[config.mk]
export PLATFORM = ihp-sg13g2
export DESIGN_NAME = xtal_osc_ctrl
export DESIGN_NICKNAME = d
export VERILOG_FILES = /design/src/rtl/xtal_osc_ctrl_pkg.sv /design/src/rtl/xtal_edge_sync.sv /design/src/rtl/xtal_osc_ctrl.sv
export SDC_FILE = /design/constraint.sdc
export NUM_CORES = 1
export LEC_CHECK = 0
export BUFFER_PORTS_ARGS = -buffer_cell sg13g2_buf_4
export CORE_MARGIN = 22
export CORE_UTILIZATION = 41
export DETAILED_ROUTE_END_ITERATION = 8
export PLACE_DENSITY = 0.63
export SYNTH_ARGS = -nofsm -noshare
export SYNTH_HDL_FRONTEND = slang
export SYNTH_SLANG_ARGS = --single-unit
[constraint.sdc]
create_clock -name clk -period 3.8 [get_ports clk]
set_input_delay 0.38 -clock clk [delete_from_list [all_inputs] [get_ports clk]]
set_output_delay 0.38 -clock clk [all_outputs]
set_load 0.02 [all_outputs]
[src/rtl/xtal_osc_ctrl_pkg.sv]
// Shared state encoding and default 50 MHz clk / 16 MHz crystal timing for the oscillator controller.
// Optional feature macro XTAL_OSC_CTRL_AUTORETRY_EN adds the RETRY cooldown state.
package xtal_osc_ctrl_pkg;

  localparam int EDGE_W             = 8;
  localparam int DEF_STARTUP_CYCLES = 65536;
  localparam int DEF_WIN_CYCLES     = 256;
  localparam int DEF_MIN_EDGES      = 76;
  localparam int DEF_MAX_EDGES      = 88;
  localparam int DEF_LOSS_CYCLES    = 8;
  localparam int DEF_RETRY_MAX      = 3;
  localparam int RETRY_COOL_CYCLES  = 16;

  typedef enum logic [2:0] {
    ST_OFF,
    ST_STARTUP,
    ST_MEASURE,
    ST_RUN,
    ST_STANDBY,
    ST_FAIL
`ifdef XTAL_OSC_CTRL_AUTORETRY_EN
    , ST_RETRY
`endif
  } state_e;

  function automatic logic [EDGE_W-1:0] sat_inc(input logic [EDGE_W-1:0] v, input logic inc);
    return (inc && (v != {EDGE_W{1'b1}})) ? v + 1'b1 : v;
  endfunction

endpackage

[src/rtl/xtal_edge_sync.sv]
// Two-flop synchronizer for the free-running crystal output plus a rising-edge pulse.
// Latency: a pin edge appears as a one-cycle pulse 2-3 clk cycles later; no backpressure.
module xtal_edge_sync
  import xtal_osc_ctrl_pkg::*;
(
  input  logic clk,
  input  logic rst_n,
  input  logic i_async,
  output logic o_rise
);

  logic r_s1;
  logic r_s2;
  logic r_s3;

  always_ff @(posedge clk or negedge rst_n) begin
    if (!rst_n) begin
      r_s1 <= 1'b0;
      r_s2 <= 1'b0;
      r_s3 <= 1'b0;
    end else begin
      r_s1 <= i_async;
      r_s2 <= r_s1;
      r_s3 <= r_s2;
    end
  end

  assign o_rise = r_s2 & ~r_s3;

endmodule

[src/rtl/xtal_osc_ctrl.sv]
// Crystal oscillator sequencer: startup wait, edge-count frequency qualification, clock-loss watch.
// Latency: outputs registered one cycle after the deciding event; no backpressure. Option: XTAL_OSC_CTRL_AUTORETRY_EN.
module xtal_osc_ctrl
  import xtal_osc_ctrl_pkg::*;
#(
  parameter int STARTUP_CYCLES = DEF_STARTUP_CYCLES,
  parameter int WIN_CYCLES     = DEF_WIN_CYCLES,
  parameter int MIN_EDGES      = DEF_MIN_EDGES,
  parameter int MAX_EDGES      = DEF_MAX_EDGES,
  parameter int LOSS_CYCLES    = DEF_LOSS_CYCLES
`ifdef XTAL_OSC_CTRL_AUTORETRY_EN
  , parameter int RETRY_MAX    = DEF_RETRY_MAX
`endif
) (
  input  logic              clk,
  input  logic              rst_n,
  input  logic              req_en,
  input  logic              req_stdby,
  input  logic              xtal_dout,
  output logic              osc_ena,
  output logic              osc_stdby,
  output logic              xtal_ready,
  output logic              xtal_fail,
  output logic [EDGE_W-1:0] edge_count
);

  localparam int CNT_MAX0 = (STARTUP_CYCLES > WIN_CYCLES) ? STARTUP_CYCLES : WIN_CYCLES;
  localparam int CNT_MAX  = (CNT_MAX0 > RETRY_COOL_CYCLES) ? CNT_MAX0 : RETRY_COOL_CYCLES;
  localparam int CNT_W    = $clog2(CNT_MAX + 1);
  localparam int LOSS_W   = $clog2(LOSS_CYCLES + 1);
  localparam logic [CNT_W-1:0]  STARTUP_LAST = CNT_W'(STARTUP_CYCLES - 1);
  localparam logic [CNT_W-1:0]  WIN_LAST     = CNT_W'(WIN_CYCLES - 1);
  localparam logic [LOSS_W-1:0] LOSS_LAST    = LOSS_W'(LOSS_CYCLES - 1);

  state_e              r_state;
  state_e              w_state_nxt;
  state_e              w_fail_dst;
  logic [CNT_W-1:0]    r_cnt;
  logic [CNT_W-1:0]    w_cnt_nxt;
  logic [EDGE_W-1:0]   r_edges;
  logic [EDGE_W-1:0]   w_edges_nxt;
  logic [EDGE_W-1:0]   w_edges_inc;
  logic [LOSS_W-1:0]   r_loss;
  logic [LOSS_W-1:0]   w_loss_nxt;
  logic                w_rise;
  logic                w_in_range;
  logic                w_loss_hit;
  logic                w_edge_load;
  logic                r_osc_ena;
  logic                r_osc_stdby;
  logic                r_ready;
  logic                r_fail;
  logic [EDGE_W-1:0]   r_edge_count;

  xtal_edge_sync u_sync (
    .clk     (clk),
    .rst_n   (rst_n),
    .i_async (xtal_dout),
    .o_rise  (w_rise)
  );

  // Count includes a pulse landing in the final window cycle.
  assign w_edges_inc = sat_inc(r_edges, w_rise);
  assign w_in_range  = (w_edges_inc >= EDGE_W'(MIN_EDGES)) && (w_edges_inc <= EDGE_W'(MAX_EDGES));
  assign w_loss_hit  = (r_state == ST_RUN) && !w_rise && (r_loss == LOSS_LAST);

`ifdef XTAL_OSC_CTRL_AUTORETRY_EN
  localparam int RETRY_W = $clog2(RETRY_MAX + 2);
  localparam logic [CNT_W-1:0] COOL_LAST = CNT_W'(RETRY_COOL_CYCLES - 1);
  logic [RETRY_W-1:0] r_retry;

  assign w_fail_dst = (r_retry < RETRY_W'(RETRY_MAX)) ? ST_RETRY : ST_FAIL;

  always_ff @(posedge clk or negedge rst_n) begin
    if (!rst_n) begin
      r_retry <= '0;
    end else if (!req_en || (w_state_nxt == ST_RUN)) begin
      r_retry <= '0;
    end else if ((r_state == ST_RETRY) && (w_state_nxt == ST_STARTUP)) begin
      r_retry <= r_retry + 1'b1;
    end
  end
`else
  assign w_fail_dst = ST_FAIL;
`endif

  always_comb begin
    w_state_nxt = r_state;
    w_cnt_nxt   = r_cnt;
    w_edges_nxt = r_edges;
    w_loss_nxt  = '0;
    w_edge_load = 1'b0;
    case (r_state)
      ST_OFF: begin
        w_cnt_nxt = '0;
        if (req_en) w_state_nxt = ST_STARTUP;
      end
      ST_STARTUP: begin
        w_cnt_nxt   = r_cnt + 1'b1;
        w_edges_nxt = '0;
        if (r_cnt == STARTUP_LAST) begin
          w_cnt_nxt   = '0;
          w_state_nxt = ST_MEASURE;
        end
      end
      ST_MEASURE: begin
        w_cnt_nxt   = r_cnt + 1'b1;
        w_edges_nxt = w_edges_inc;
        if (r_cnt == WIN_LAST) begin
          w_cnt_nxt   = '0;
          w_edges_nxt = '0;
          w_edge_load = 1'b1;
          w_state_nxt = w_in_range ? ST_RUN : w_fail_dst;
        end
      end
      ST_RUN: begin
        w_loss_nxt = w_rise ? '0 : r_loss + 1'b1;
        // A dying crystal is reported even if standby is requested in the same cycle.
        if (w_loss_hit)     w_state_nxt = w_fail_dst;
        else if (req_stdby) w_state_nxt = ST_STANDBY;
      end
      ST_STANDBY: begin
        w_cnt_nxt   = '0;
        w_edges_nxt = '0;
        if (!req_stdby) w_state_nxt = ST_MEASURE;
      end
      ST_FAIL: begin
        w_state_nxt = ST_FAIL;
      end
`ifdef XTAL_OSC_CTRL_AUTORETRY_EN
      ST_RETRY: begin
        w_cnt_nxt = r_cnt + 1'b1;
        if (r_cnt == COOL_LAST) begin
          w_cnt_nxt   = '0;
          w_state_nxt = ST_STARTUP;
        end
      end
`endif
      default: begin
        w_state_nxt = ST_OFF;
      end
    endcase
    if (!req_en) begin
      w_state_nxt = ST_OFF;
      w_cnt_nxt   = '0;
      w_edges_nxt = '0;
      w_loss_nxt  = '0;
      w_edge_load = 1'b0;
    end
  end

  always_ff @(posedge clk or negedge rst_n) begin
    if (!rst_n) begin
      r_state      <= ST_OFF;
      r_cnt        <= '0;
      r_edges      <= '0;
      r_loss       <= '0;
      r_osc_ena    <= 1'b0;
      r_osc_stdby  <= 1'b0;
      r_ready      <= 1'b0;
      r_fail       <= 1'b0;
      r_edge_count <= '0;
    end else begin
      r_state     <= w_state_nxt;
      r_cnt       <= w_cnt_nxt;
      r_edges     <= w_edges_nxt;
      r_loss      <= w_loss_nxt;
      r_osc_ena   <= (w_state_nxt inside {ST_STARTUP, ST_MEASURE, ST_RUN, ST_STANDBY});
      r_osc_stdby <= (w_state_nxt == ST_STANDBY);
      r_ready     <= (w_state_nxt == ST_RUN);
      r_fail      <= (w_state_nxt == ST_FAIL);
      if (w_edge_load) r_edge_count <= w_edges_inc;
    end
  end

  assign osc_ena    = r_osc_ena;
  assign osc_stdby  = r_osc_stdby;
  assign xtal_ready = r_ready;
  assign xtal_fail  = r_fail;
  assign edge_count = r_edge_count;

endmodule
==> results of run 1 <==
## logic make-up after synthesis
logic type	after synthesis	share of synthesized area, %
mux	4	1.59
compound gates	59	13.0
buf+inv	17	3.11
simple gates	130	25.1
flops	47	50.6
xor+xnor	21	6.69
## power by group
part	switching [mW]	internal, mW
registers	0.00192	0.668
clock network	0.104	0.0878
logic	0.0165	0.00860
## per-stage QoR
step / utilization, % / power (mW)
floorplan: - / 0.691
global placement: 44.7 / 0.704
detailed placement: 44.7 / 0.705
CTS: 46.0 / 0.895
global route: 46.0 / 0.913
finish: 46.0 / 0.887
## worst max path at each step
stage	end	slack (ns)
floorplan	osc_ena	2.56
global placement	r_edges[2]	2.32
detailed placement	r_edges[3]	2.31
CTS	r_edges[2]	2.30
global route	r_edges[2]	2.13
finish	r_edges[2]	2.25
## metal layers
metal / share of wire, % / track usage, %
Metal2: 51 / 10.9
Metal3: 47 / 7.95
Metal4: 2.4 / 0.0841
Metal5: 0 / 0
## worst max-delay path: cells and delay by family (launching register included)
family / cells / cell delay, ns
AO/OA/AOI/OAI: 3 / 0.56
buffers and inverters: 1 / 0.23
flip-flops: 1 / 0.24
AND/OR/NAND/NOR: 2 / 0.40
## final cells by class
| class | instances | area, µm² |
|---|---|---|
| inverters | 7 | 38.1 |
| clock inverters | 1 | 5.44 |
| clock buffers | 9 | 131 |
| flip-flops and latches | 47 | 2300 |
| multi-input cells | 214 | 2110 |
| repair buffers | 32 | 348 |
| fillers | 649 | 5790 |
## registers in the layout (all words and copies together) (netlist names), 3 cells and up
| signal | flops |
|---|---|
| edge_count | 8 |
| r_cnt | 17 |
| r_edges | 8 |
| r_loss | 4 |
| r_state | 3 |
## layout by cell type, fill, tap and decap left out, types with 3 or more instances in the layout
| master | count |
|---|---|
| a21o_1 | 11 |
| xor2_1 | 9 |
| inv_1 | 8 |
| xnor2_1 | 12 |
| nor2b_1 | 9 |
| and2_1 | 4 |
| mux2_1 | 4 |
| nand4_1 | 7 |
| nor2_1 | 30 |
| buf_4 | 25 |
| nand2_1 | 34 |
| nand3_1 | 11 |
| nand2b_1 | 5 |
| buf_1 | 16 |
| a21oi_1 | 17 |
| o21ai_1 | 28 |
| dfrbpq_1 | 47 |
| and4_1 | 3 |
| nor4_1 | 8 |
| nor3_1 | 11 |
==> Flow_metrics.wiki, run 1 <==
{| class="wikitable"
! Metric !! Value
|-
| Fmax || 646 MHz
|-
| Buffer depth of the longest clock path || 2
|-
| Post-route DRC || 0
|-
| Die Outline Area || 22,300 µm²
|-
| Startpoint-to-endpoint class of the critical path || flop to flop
|-
| Worst Skew || 0.00417 ns
|-
| Hold Path Cell Cnt || 0
|-
| DRT iter0 DRCs || 147
|-
| Relative area change from synthesis to final layout || 8.37%
|-
| Synth warn || 1
|-
| Slowest cell on crit path || o21ai_1
|-
| Pins over their slew limit || 0
|-
| First-pass GRT wire length || 11,700 µm
|-
| Num CTS Buffers || 9
|-
| Post-synth net total || 283
|-
| Routed len/inst || 23.2 µm
|-
| Number of maximum-capacitance violations || 0
|-
| Metal4 wire length || 176 µm
|-
| Die Ht || 149 µm
|-
| Clock edge transition at the registers on the reported setup and hold paths || 0.05 ns
|-
| Metal3 WL post-DR || 3360 µm
|-
| Most common cell in the synthesized netlist || dfrbpq_1
|-
| Longest individual stage delay on the worst path || 0.33 ns
|-
| Post-Synthesis Cells || 278
|-
| Most frequent cells after synthesis || 47 x dfrbpq_1, 34 x nand2_1, 30 x nor2_1, 28 x o21ai_1, 17 x a21oi_1
|-
| Arrival time of the worst setup path || 1.67 ns
|-
| Leakage || 380 nW
|-
| Number of failing setup endpoints in the final timing report || 0
|-
| Synth Register Bits || 47
|-
| Pwr Density || 180 nW/µm²
|-
| Number of placement rows || 27
|-
| Result of the run || complete, no violations
|-
| Maximum resistive drop on vdd || 2.48 mV
|-
| Hold Crit Endpoint || u_sync.r_s2
|-
| DRT Metal2 WL || 3670 µm
|-
| Core Box Area || 10,700 µm²
|-
| Max-fanout violation count || 0
|-
| Area of the mapped netlist || 4550 µm²
|-
| Number of nets in the layout || 316
|-
| Post-synthesis cell type with the largest combined area || dfrbpq_1
|-
| Critical Path Start || r_cnt[9]
|-
| Required time of the critical path || 3.92 ns
|-
| Starting density of the core || 42.4%
|-
| Reg-to-Reg End || r_edges[2]
|-
| CTS tree || done
|-
| Hold_sp || u_sync.r_s1
|-
| Cells taking the most area after synthesis || dfrbpq_1 51%, o21ai_1 5.6%, nand2_1 5.4%
|-
| Slew of the pin with the lowest slew margin || 0.434 ns
|-
| Clk Latency, worst-skew pair || 0.23 ns
|-
| Final RePlAce weighted congestion || 0.477
|-
| Final period demand of the worst path || 1.55 ns
|-
| Die outline width || 149 µm
|-
| CTS H-tree lvls || 3
|-
| Total track usage || 4.66%
|-
| Number of top-level design ports || 17
|-
| Total count of hold-check failures in the final report || 0
|-
| Number of tap cells added at floorplan || 0
|-
| Residual overflow from global routing || 0
|-
| Mapped Avg Cell Area || 16.4 µm²
|-
| Sink count of the clock tree || 47
|-
| Max-Slew Margin vs Limit || 82.7%
|-
| First drt pass iteration count || 4
|-
| Min setup slack post-route || 2.25 ns
|-
| Hold-fix buffers, CTS || 0
|-
| Worst hold-check path type || flop to flop
|-
| Post-layout instance area || 4940 µm²
|-
| Maximum number of pins on one net before global-route repair || 9
|-
| Share of cells above drive strength 1 || 9.35%
|-
| Crit path launch type || flop
|-
| HPWL reported at the end of detailed placement || 5460 µm
|-
| Number of resized instances in the post-cts repair step || 0
|-
| Sequence of cells on the critical path || nor4_1 -> nand4_1 -> o21ai_1 -> buf_1 -> o21ai_1 -> a21o_1
|-
| Clk Tree Root Cell || buf_4
|-
| Primary flip-flop cell chosen by synthesis mapping || dfrbpq_1
|-
| Diodes inserted || 0
|-
| Post-CTS setup buffer count || 0
|-
| Most frequent cell on the critical path || o21ai_1
|-
| Nature of the critical path endpoint || flop
|-
| Number of cells on the worst reg-to-reg path || 6
|-
| Critical path fanouts, max || 8
|-
| Antenna-violating nets left || 0
|-
| Share of the clock period used by the worst path after layout || 40.8%
|-
| Vias post-DR || 1,980
|-
| Number of antenna violations at the first check in global routing || 0
|-
| DP Worst Slack || 2.31 ns
|-
| Port Buffers || 16
|-
| Placed cell areas || 4800 µm²
|-
| Library cells used by synthesis || 29
|-
| Worst reg2reg setup slack || 2.25 ns
|-
| Hold Slack || 0.202 ns
|-
| Overall routed net length || 7210 µm
|-
| Critical register-to-register path startpoint || r_cnt[9]
|-
| Total Neg Setup Slack || 0 ns
|-
| RSZ-0062 raised after global routing || false
|-
| Post-route non-filler standard cell count || 310
|-
| Vias per cell || 6.39
|-
| Area fraction of the dominant cell type after synthesis || 50.6%
|-
| Placed insts || 300
|-
| Proportion of synthesized chip area in sequential cells || 50.6%
|-
| Number of global-route vias before repair || 2,068
|}
Power figures use the tool's default switching activity.
==> inputs of run 2 (changes only) <==
Clock period 3.8 ns to 1.6 ns, I/O delays scaled along.
==> run 2 against run 1 <==
Compared with the run above: clock skew is 0.0035 ns higher; critical path depth did not move; via count rose by 3.2%; combinational power grew to 2.6 times the previous value; critical path type unchanged; critical endpoint is now xtal_ready; largest cell class unchanged.
==> Flow_metrics.wiki, run 2 (synthesis gave the netlist of run 1 again) <==
{| class="wikitable"
! Metric !! Value
|-
| Result of the run || complete, no violations
|-
| Required time of the critical path || 1.71 ns
|-
| Max-fanout violation count || 0
|-
| Post-route DRC || 0
|-
| Routed len/inst || 23.5 µm
|-
| Top register by number of flip-flops || r_cnt
|-
| Starting density of the core || 42.4%
|-
| Pwr Density || 423 nW/µm²
|-
| Hold Path Cell Cnt || 2
|-
| NetSw || 0.300 mW
|-
| Core Box Area || 10,700 µm²
|-
| Reg-to-Reg End || xtal_ready
|-
| Critical register-to-register path startpoint || r_cnt[8]
|-
| Clock edge transition at the registers on the reported setup and hold paths || 0.04 ns
|-
| Leakage || 376 nW
|-
| Slew of the pin with the lowest slew margin || 0.346 ns
|-
| Final period demand of the worst path || 1.45 ns
|-
| HPWL reported at the end of detailed placement || 5650 µm
|-
| Number of placement rows || 27
|-
| DP Worst Slack || 0.182 ns
|-
| Pint || 1.82 mW
|-
| Hold_sp || req_en
|-
| Total track usage || 4.83%
|-
| Share of total power in the clock network || 21.8%
|-
| Max reg flops || 17
|-
| Final Util || 46.7%
|-
| Overall routed net length || 7490 µm
|-
| Switching fraction of total power || 14.1%
|-
| Nature of the critical path endpoint || flop
|-
| Number of failing setup endpoints in the final timing report || 0
|-
| Min setup slack post-route || 0.154 ns
|-
| Part of the total power dissipated in combinational logic || 3.0%
|-
| Leading cell type in the layout, fill and taps excluded || dfrbpq_1
|-
| Total count of hold-check failures in the final report || 0
|-
| First-pass GRT wire length || 12,200 µm
|-
| Fmax || 692 MHz
|-
| Worst Skew || 0.00770 ns
|-
| Vias post-DR || 2,043
|-
| Port Buffers || 16
|-
| Hold-fix buffers, CTS || 0
|-
| Number of top-level design ports || 17
|-
| Worst hold-check path type || input pin to flop
|-
| Critical Path Start || r_cnt[8]
|-
| RSZ-0062 raised after global routing || false
|-
| Number of tap cells added at floorplan || 0
|-
| Number of resized instances in the post-cts repair step || 0
|-
| Residual overflow from global routing || 0
|-
| First drt pass iteration count || 4
|-
| Crit path launch type || flop
|-
| DRT iter0 DRCs || 125
|-
| Number of maximum-capacitance violations || 0
|-
| Hold Crit Endpoint || osc_stdby
|-
| Share of the clock period used by the worst path after layout || 90.4%
|-
| Critical path fanouts, max || 5
|-
| Pins over their slew limit || 0
|-
| Max-Slew Margin vs Limit || 86.2%
|-
| Num CTS Buffers || 9
|-
| Number of global-route vias before repair || 2,075
|-
| Die Ht || 149 µm
|-
| Tot Pwr || 2.12 mW
|-
| Maximum resistive drop on vdd || 4.31 mV
|-
| Die outline width || 149 µm
|-
| Buffer depth of the longest clock path || 2
|-
| Total Neg Setup Slack || 0 ns
|-
| Antenna-violating nets left || 0
|-
| Startpoint-to-endpoint class of the critical path || flop to flop
|-
| Arrival time of the worst setup path || 1.56 ns
|-
| Vias per cell || 6.40
|-
| Number of nets in the layout || 325
|-
| Number of antenna violations at the first check in global routing || 0
|-
| Most frequent cells in the layout || 47 x dfrbpq_1, 34 x nand2_1, 30 x nor2_1
|-
| Number of cells on the worst reg-to-reg path || 6
|-
| Clk Tree Root Cell || buf_4
|-
| Power share of the sequential group || 75.1%
|-
| Post-CTS setup buffer count || 0
|-
| Final RePlAce weighted congestion || 0.481
|-
| Share of cells above drive strength 1 || 9.40%
|-
| CTS H-tree lvls || 3
|-
| Clk Latency, worst-skew pair || 0.24 ns
|-
| Sink count of the clock tree || 47
|-
| CTS tree || done
|-
| Worst reg2reg setup slack || 0.15 ns
|-
| Die Outline Area || 22,300 µm²
|-
| Maximum number of pins on one net before global-route repair || 9
|-
| Diodes inserted || 0
|-
| Relative area change from synthesis to final layout || 10.0%
|}
==> run 2: worst max-delay path by stage <==
stage	endpoint	slack, ns	cells past startpoint
5_1_grt	edge_count[3]	0.01	6
4_1_cts	xtal_fail	0.17	6
6_report	xtal_ready	0.15	6
3_3_place_gp	r_edges[2]	0.23	7
3_5_place_dp	osc_ena	0.18	6
2_1_floorplan	osc_ena	0.36	6
==> run 2: critical path: stages (launching register included) <==
cell and delay [ns]:
dfrbpq_1 0.22, nand4_1 0.23, nor4_2 0.21, nand3_1 0.11
a221oi_1 0.28, a21oi_1 0.17, nor2b_1 0.11
==> run 2: cell type report <==
| type | instances | area (µm²) |
|---|---|---|
| fill | 646 | 5720 |
| clock buffer | 9 | 131 |
| timing repair buffer | 41 | 425 |
| sequential | 47 | 2300 |
| clock inverter | 1 | 5.44 |
| multi-input combinational | 214 | 2110 |
| inverter | 7 | 38.1 |
==> run 2: metal layers <==
metal	share of wire [%]	vias up	global-route usage [%]	routed length, µm
Metal5	0	-	0	0
Metal3	46	36	7.90	3460
Metal4	2.2	0	0	166
Metal2	52	923	11.9	3860
Metal1	-	1084	-	-
==> run 2: through the flow <==
step                      hold slack (ns)  std cells  cell area (µm²)
after floorplan                     0.184        278             4550
after global placement              0.185        308             4860
after detailed placement            0.187        308             4860
after CTS                        0.000383        318             5000
after global routing               0.0745        319             5010
final                               0.101        319             5010
==> run 2: power by group through the flow <==
stage | sequential (mW) | clock (mW) | combinational [mW]
5_1_grt | 1.59 | 0.519 | 0.0718
3_5_place_dp | 1.61 | 0 | 0.0638
3_3_place_gp | 1.61 | 0 | 0.0629
4_1_cts | 1.59 | 0.482 | 0.0642
6_report | 1.59 | 0.463 | 0.0645
2_1_floorplan | 1.61 | 0 | 0.0276
==> inputs of run 3 (changes only) <==
Settings changed: CORE_MARGIN 22 to 25, PLACE_DENSITY 0.63 to 0.69.
==> run 3 against run 2 <==
Compared with the run above: final area decreased by 0.11%; clock skew decreased by 0.0030 ns; count of clock-buffer cells in the layout did not move; global-route usage is 0.53 points lower; first-iteration DRC count grew 14%; clock power down 3%; cell count decreased by 0.94%; critical path depth unchanged; setup slack better by 0.047 ns; die area increased by 8.2%; largest cell class unchanged.
==> Flow_metrics.wiki, run 3 (synthesis gave the netlist of run 1 again) <==
{| class="wikitable"
! Metric !! Value
|-
| Share of cells above drive strength 1 || 10.4%
|-
| Vias per cell || 6.52
|-
| Maximum resistive drop on vdd || 3.57 mV
|-
| Number of antenna violations at the first check in global routing || 0
|-
| Number of placement rows || 27
|-
| Port Buffers || 16
|-
| CTS H-tree lvls || 3
|-
| Area taken by multi-input logic gates || 2120 µm²
|-
| Arrival time of the worst setup path || 1.51 ns
|-
| Final Util || 46.9%
|-
| Post-route DRC || 0
|-
| Fmax || 715 MHz
|-
| Number of maximum-capacitance violations || 0
|-
| Worst Skew || 0.00465 ns
|-
| Critical path fanouts, max || 8
|-
| Vias post-DR || 2,061
|-
| Routed len/inst || 22.9 µm
|-
| Power share of the sequential group || 75.7%
|-
| Share of the clock period used by the worst path after layout || 87.4%
|-
| NetSw || 0.284 mW
|-
| HPWL reported at the end of detailed placement || 5590 µm
|-
| Total count of hold-check failures in the final report || 0
|-
| Clk Tree Root Cell || buf_4
|-
| Most frequent cells in the layout || 47 x dfrbpq_1, 33 x nand2_1, 30 x nor2_1
|-
| Startpoint-to-endpoint class of the critical path || flop to flop
|-
| Pwr Density || 420 nW/µm²
|-
| Leakage || 372 nW
|-
| Placed cell areas || 4830 µm²
|-
| Slew of the pin with the lowest slew margin || 0.334 ns
|-
| Longest individual stage delay on the worst path || 0.24 ns
|-
| Num CTS Buffers || 9
|-
| Placed insts || 304
|-
| Pint || 1.82 mW
|-
| CTS tree || done
|-
| Max reg flops || 17
|-
| Sink count of the clock tree || 47
|-
| Die Outline Area || 24,100 µm²
|-
| Core Box Area || 10,700 µm²
|-
| DRT iter0 DRCs || 142
|-
| Buffer depth of the longest clock path || 2
|-
| Result of the run || complete, no violations
|-
| Slowest cell on crit path || dfrbpq_1
|-
| Sequence of cells on the critical path || nor4_1 -> nand4_1 -> o21ai_1 -> buf_1 -> o21ai_1 -> a21o_1
|-
| RSZ-0062 raised after global routing || false
|-
| Residual overflow from global routing || 0
|-
| Crit path launch type || flop
|-
| Number of global-route vias before repair || 2,108
|-
| Max-Slew Margin vs Limit || 86.7%
|-
| Top register by number of flip-flops || r_cnt
|-
| Clk Latency, worst-skew pair || 0.22 ns
|-
| Nature of the critical path endpoint || flop
|-
| Leading cell type in the layout, fill and taps excluded || dfrbpq_1
|-
| Starting density of the core || 42.6%
|-
| Final period demand of the worst path || 1.40 ns
|-
| Switching fraction of total power || 13.5%
|-
| DRT Metal2 WL || 3650 µm
|-
| First-pass GRT wire length || 12,000 µm
|-
| Part of the total power dissipated in combinational logic || 2.9%
|-
| Metal3 WL post-DR || 3350 µm
|-
| Post-layout instance area || 5010 µm²
|-
| Number of failing setup endpoints in the final timing report || 0
|-
| Diodes inserted || 0
|-
| Most frequent cell on the critical path || o21ai_1
|-
| Die outline width || 155 µm
|-
| Die Ht || 155 µm
|-
| Number of top-level design ports || 17
|-
| Number of tap cells added at floorplan || 0
|-
| Total Neg Setup Slack || 0 ns
|-
| Hold Slack || 0.114 ns
|-
| Maximum number of pins on one net before global-route repair || 9
|-
| Max-fanout violation count || 0
|-
| Worst hold-check path type || input pin to flop
|-
| Antenna-violating nets left || 0
|-
| Share of total power in the clock network || 21.3%
|-
| Final RePlAce weighted congestion || 0.479
|-
| Post-route non-filler standard cell count || 316
|-
| Fillers || 648
|-
| Pins over their slew limit || 0
|-
| Total track usage || 4.29%
|-
| Relative area change from synthesis to final layout || 9.92%
|-
| Metal4 wire length || 237 µm
|-
| Number of nets in the layout || 322
|-
| Overall routed net length || 7240 µm
|-
| Clock edge transition at the registers on the reported setup and hold paths || 0.05 ns
|-
| Register Area || 2300 µm²
|-
| First drt pass iteration count || 4
|-
| Required time of the critical path || 1.71 ns
|}
==> run 3: repair_timing <==
item                       in CTS  in global routing
setup buffers                   0                  1
setup endpoints to repair       0                  7
gates resized for setup         0                  2
hold endpoints to repair        0                  1
hold buffers                    0                  1
==> run 3: layer usage <==
layer | part of all wire (%) | up-vias | track usage (%)
Metal4 | 3.3 | 0 | 0
Metal2 | 50 | 944 | 10.4
Metal3 | 46 | 39 | 7.09
Metal5 | 0 | - | 0
Metal1 | - | 1078 | -
==> run 3: power groups by stage <==
stage,sequential (mW),clock (mW),combinational [mW]
after floorplan,1.61,0,0.0276
after global placement,1.61,0,0.0603
final,1.59,0.448,0.0620
after CTS,1.59,0.469,0.0610
after global routing,1.59,0.509,0.0694
after detailed placement,1.61,0,0.0611
==> run 3: worst max-delay path, delay by kind of cell, from the launching register on <==
kind                   cells  cell delay, ns
AND/OR/NAND/NOR            2            0.38
AO/OA/AOI/OAI              3            0.44
buffers and inverters      1            0.22
flip-flops                 1            0.24
==> run 3: final timing paths <==
check	start	to	slack, ns	cells past startpoint
worst max-delay path	r_cnt[9]	r_edges[0]	0.20	6
worst min-delay path	req_en	osc_stdby	0.11	2
worst max register to register	r_cnt[9]	r_edges[0]	0.20	6
worst min register to register	u_sync.r_s1	u_sync.r_s2	0.20	0
max in group asynchronous	rst_n	r_edges[0]	1.02	3
min in group asynchronous	rst_n	r_cnt[1]	0.15	1
==> run 3: metrics by stage <==
step	setup WS, ns	power (mW)
6_report	0.201	2.10
5_1_grt	0.0591	2.17
4_1_cts	0.126	2.12
3_5_place_dp	0.140	1.67
3_3_place_gp	0.166	1.67
2_1_floorplan	0.356	1.64
==> run 3: area by class of cell <==
| class | instances | area share, % |
|---|---|---|
| Multi-Input combinational cell | 214 | 42.4 |
| Sequential cell | 47 | 46.0 |
| Clock inverter | 1 | 0.109 |
| Timing Repair Buffer | 38 | 8.08 |
| Inverter | 7 | 0.761 |
| Clock buffer | 9 | 2.61 |
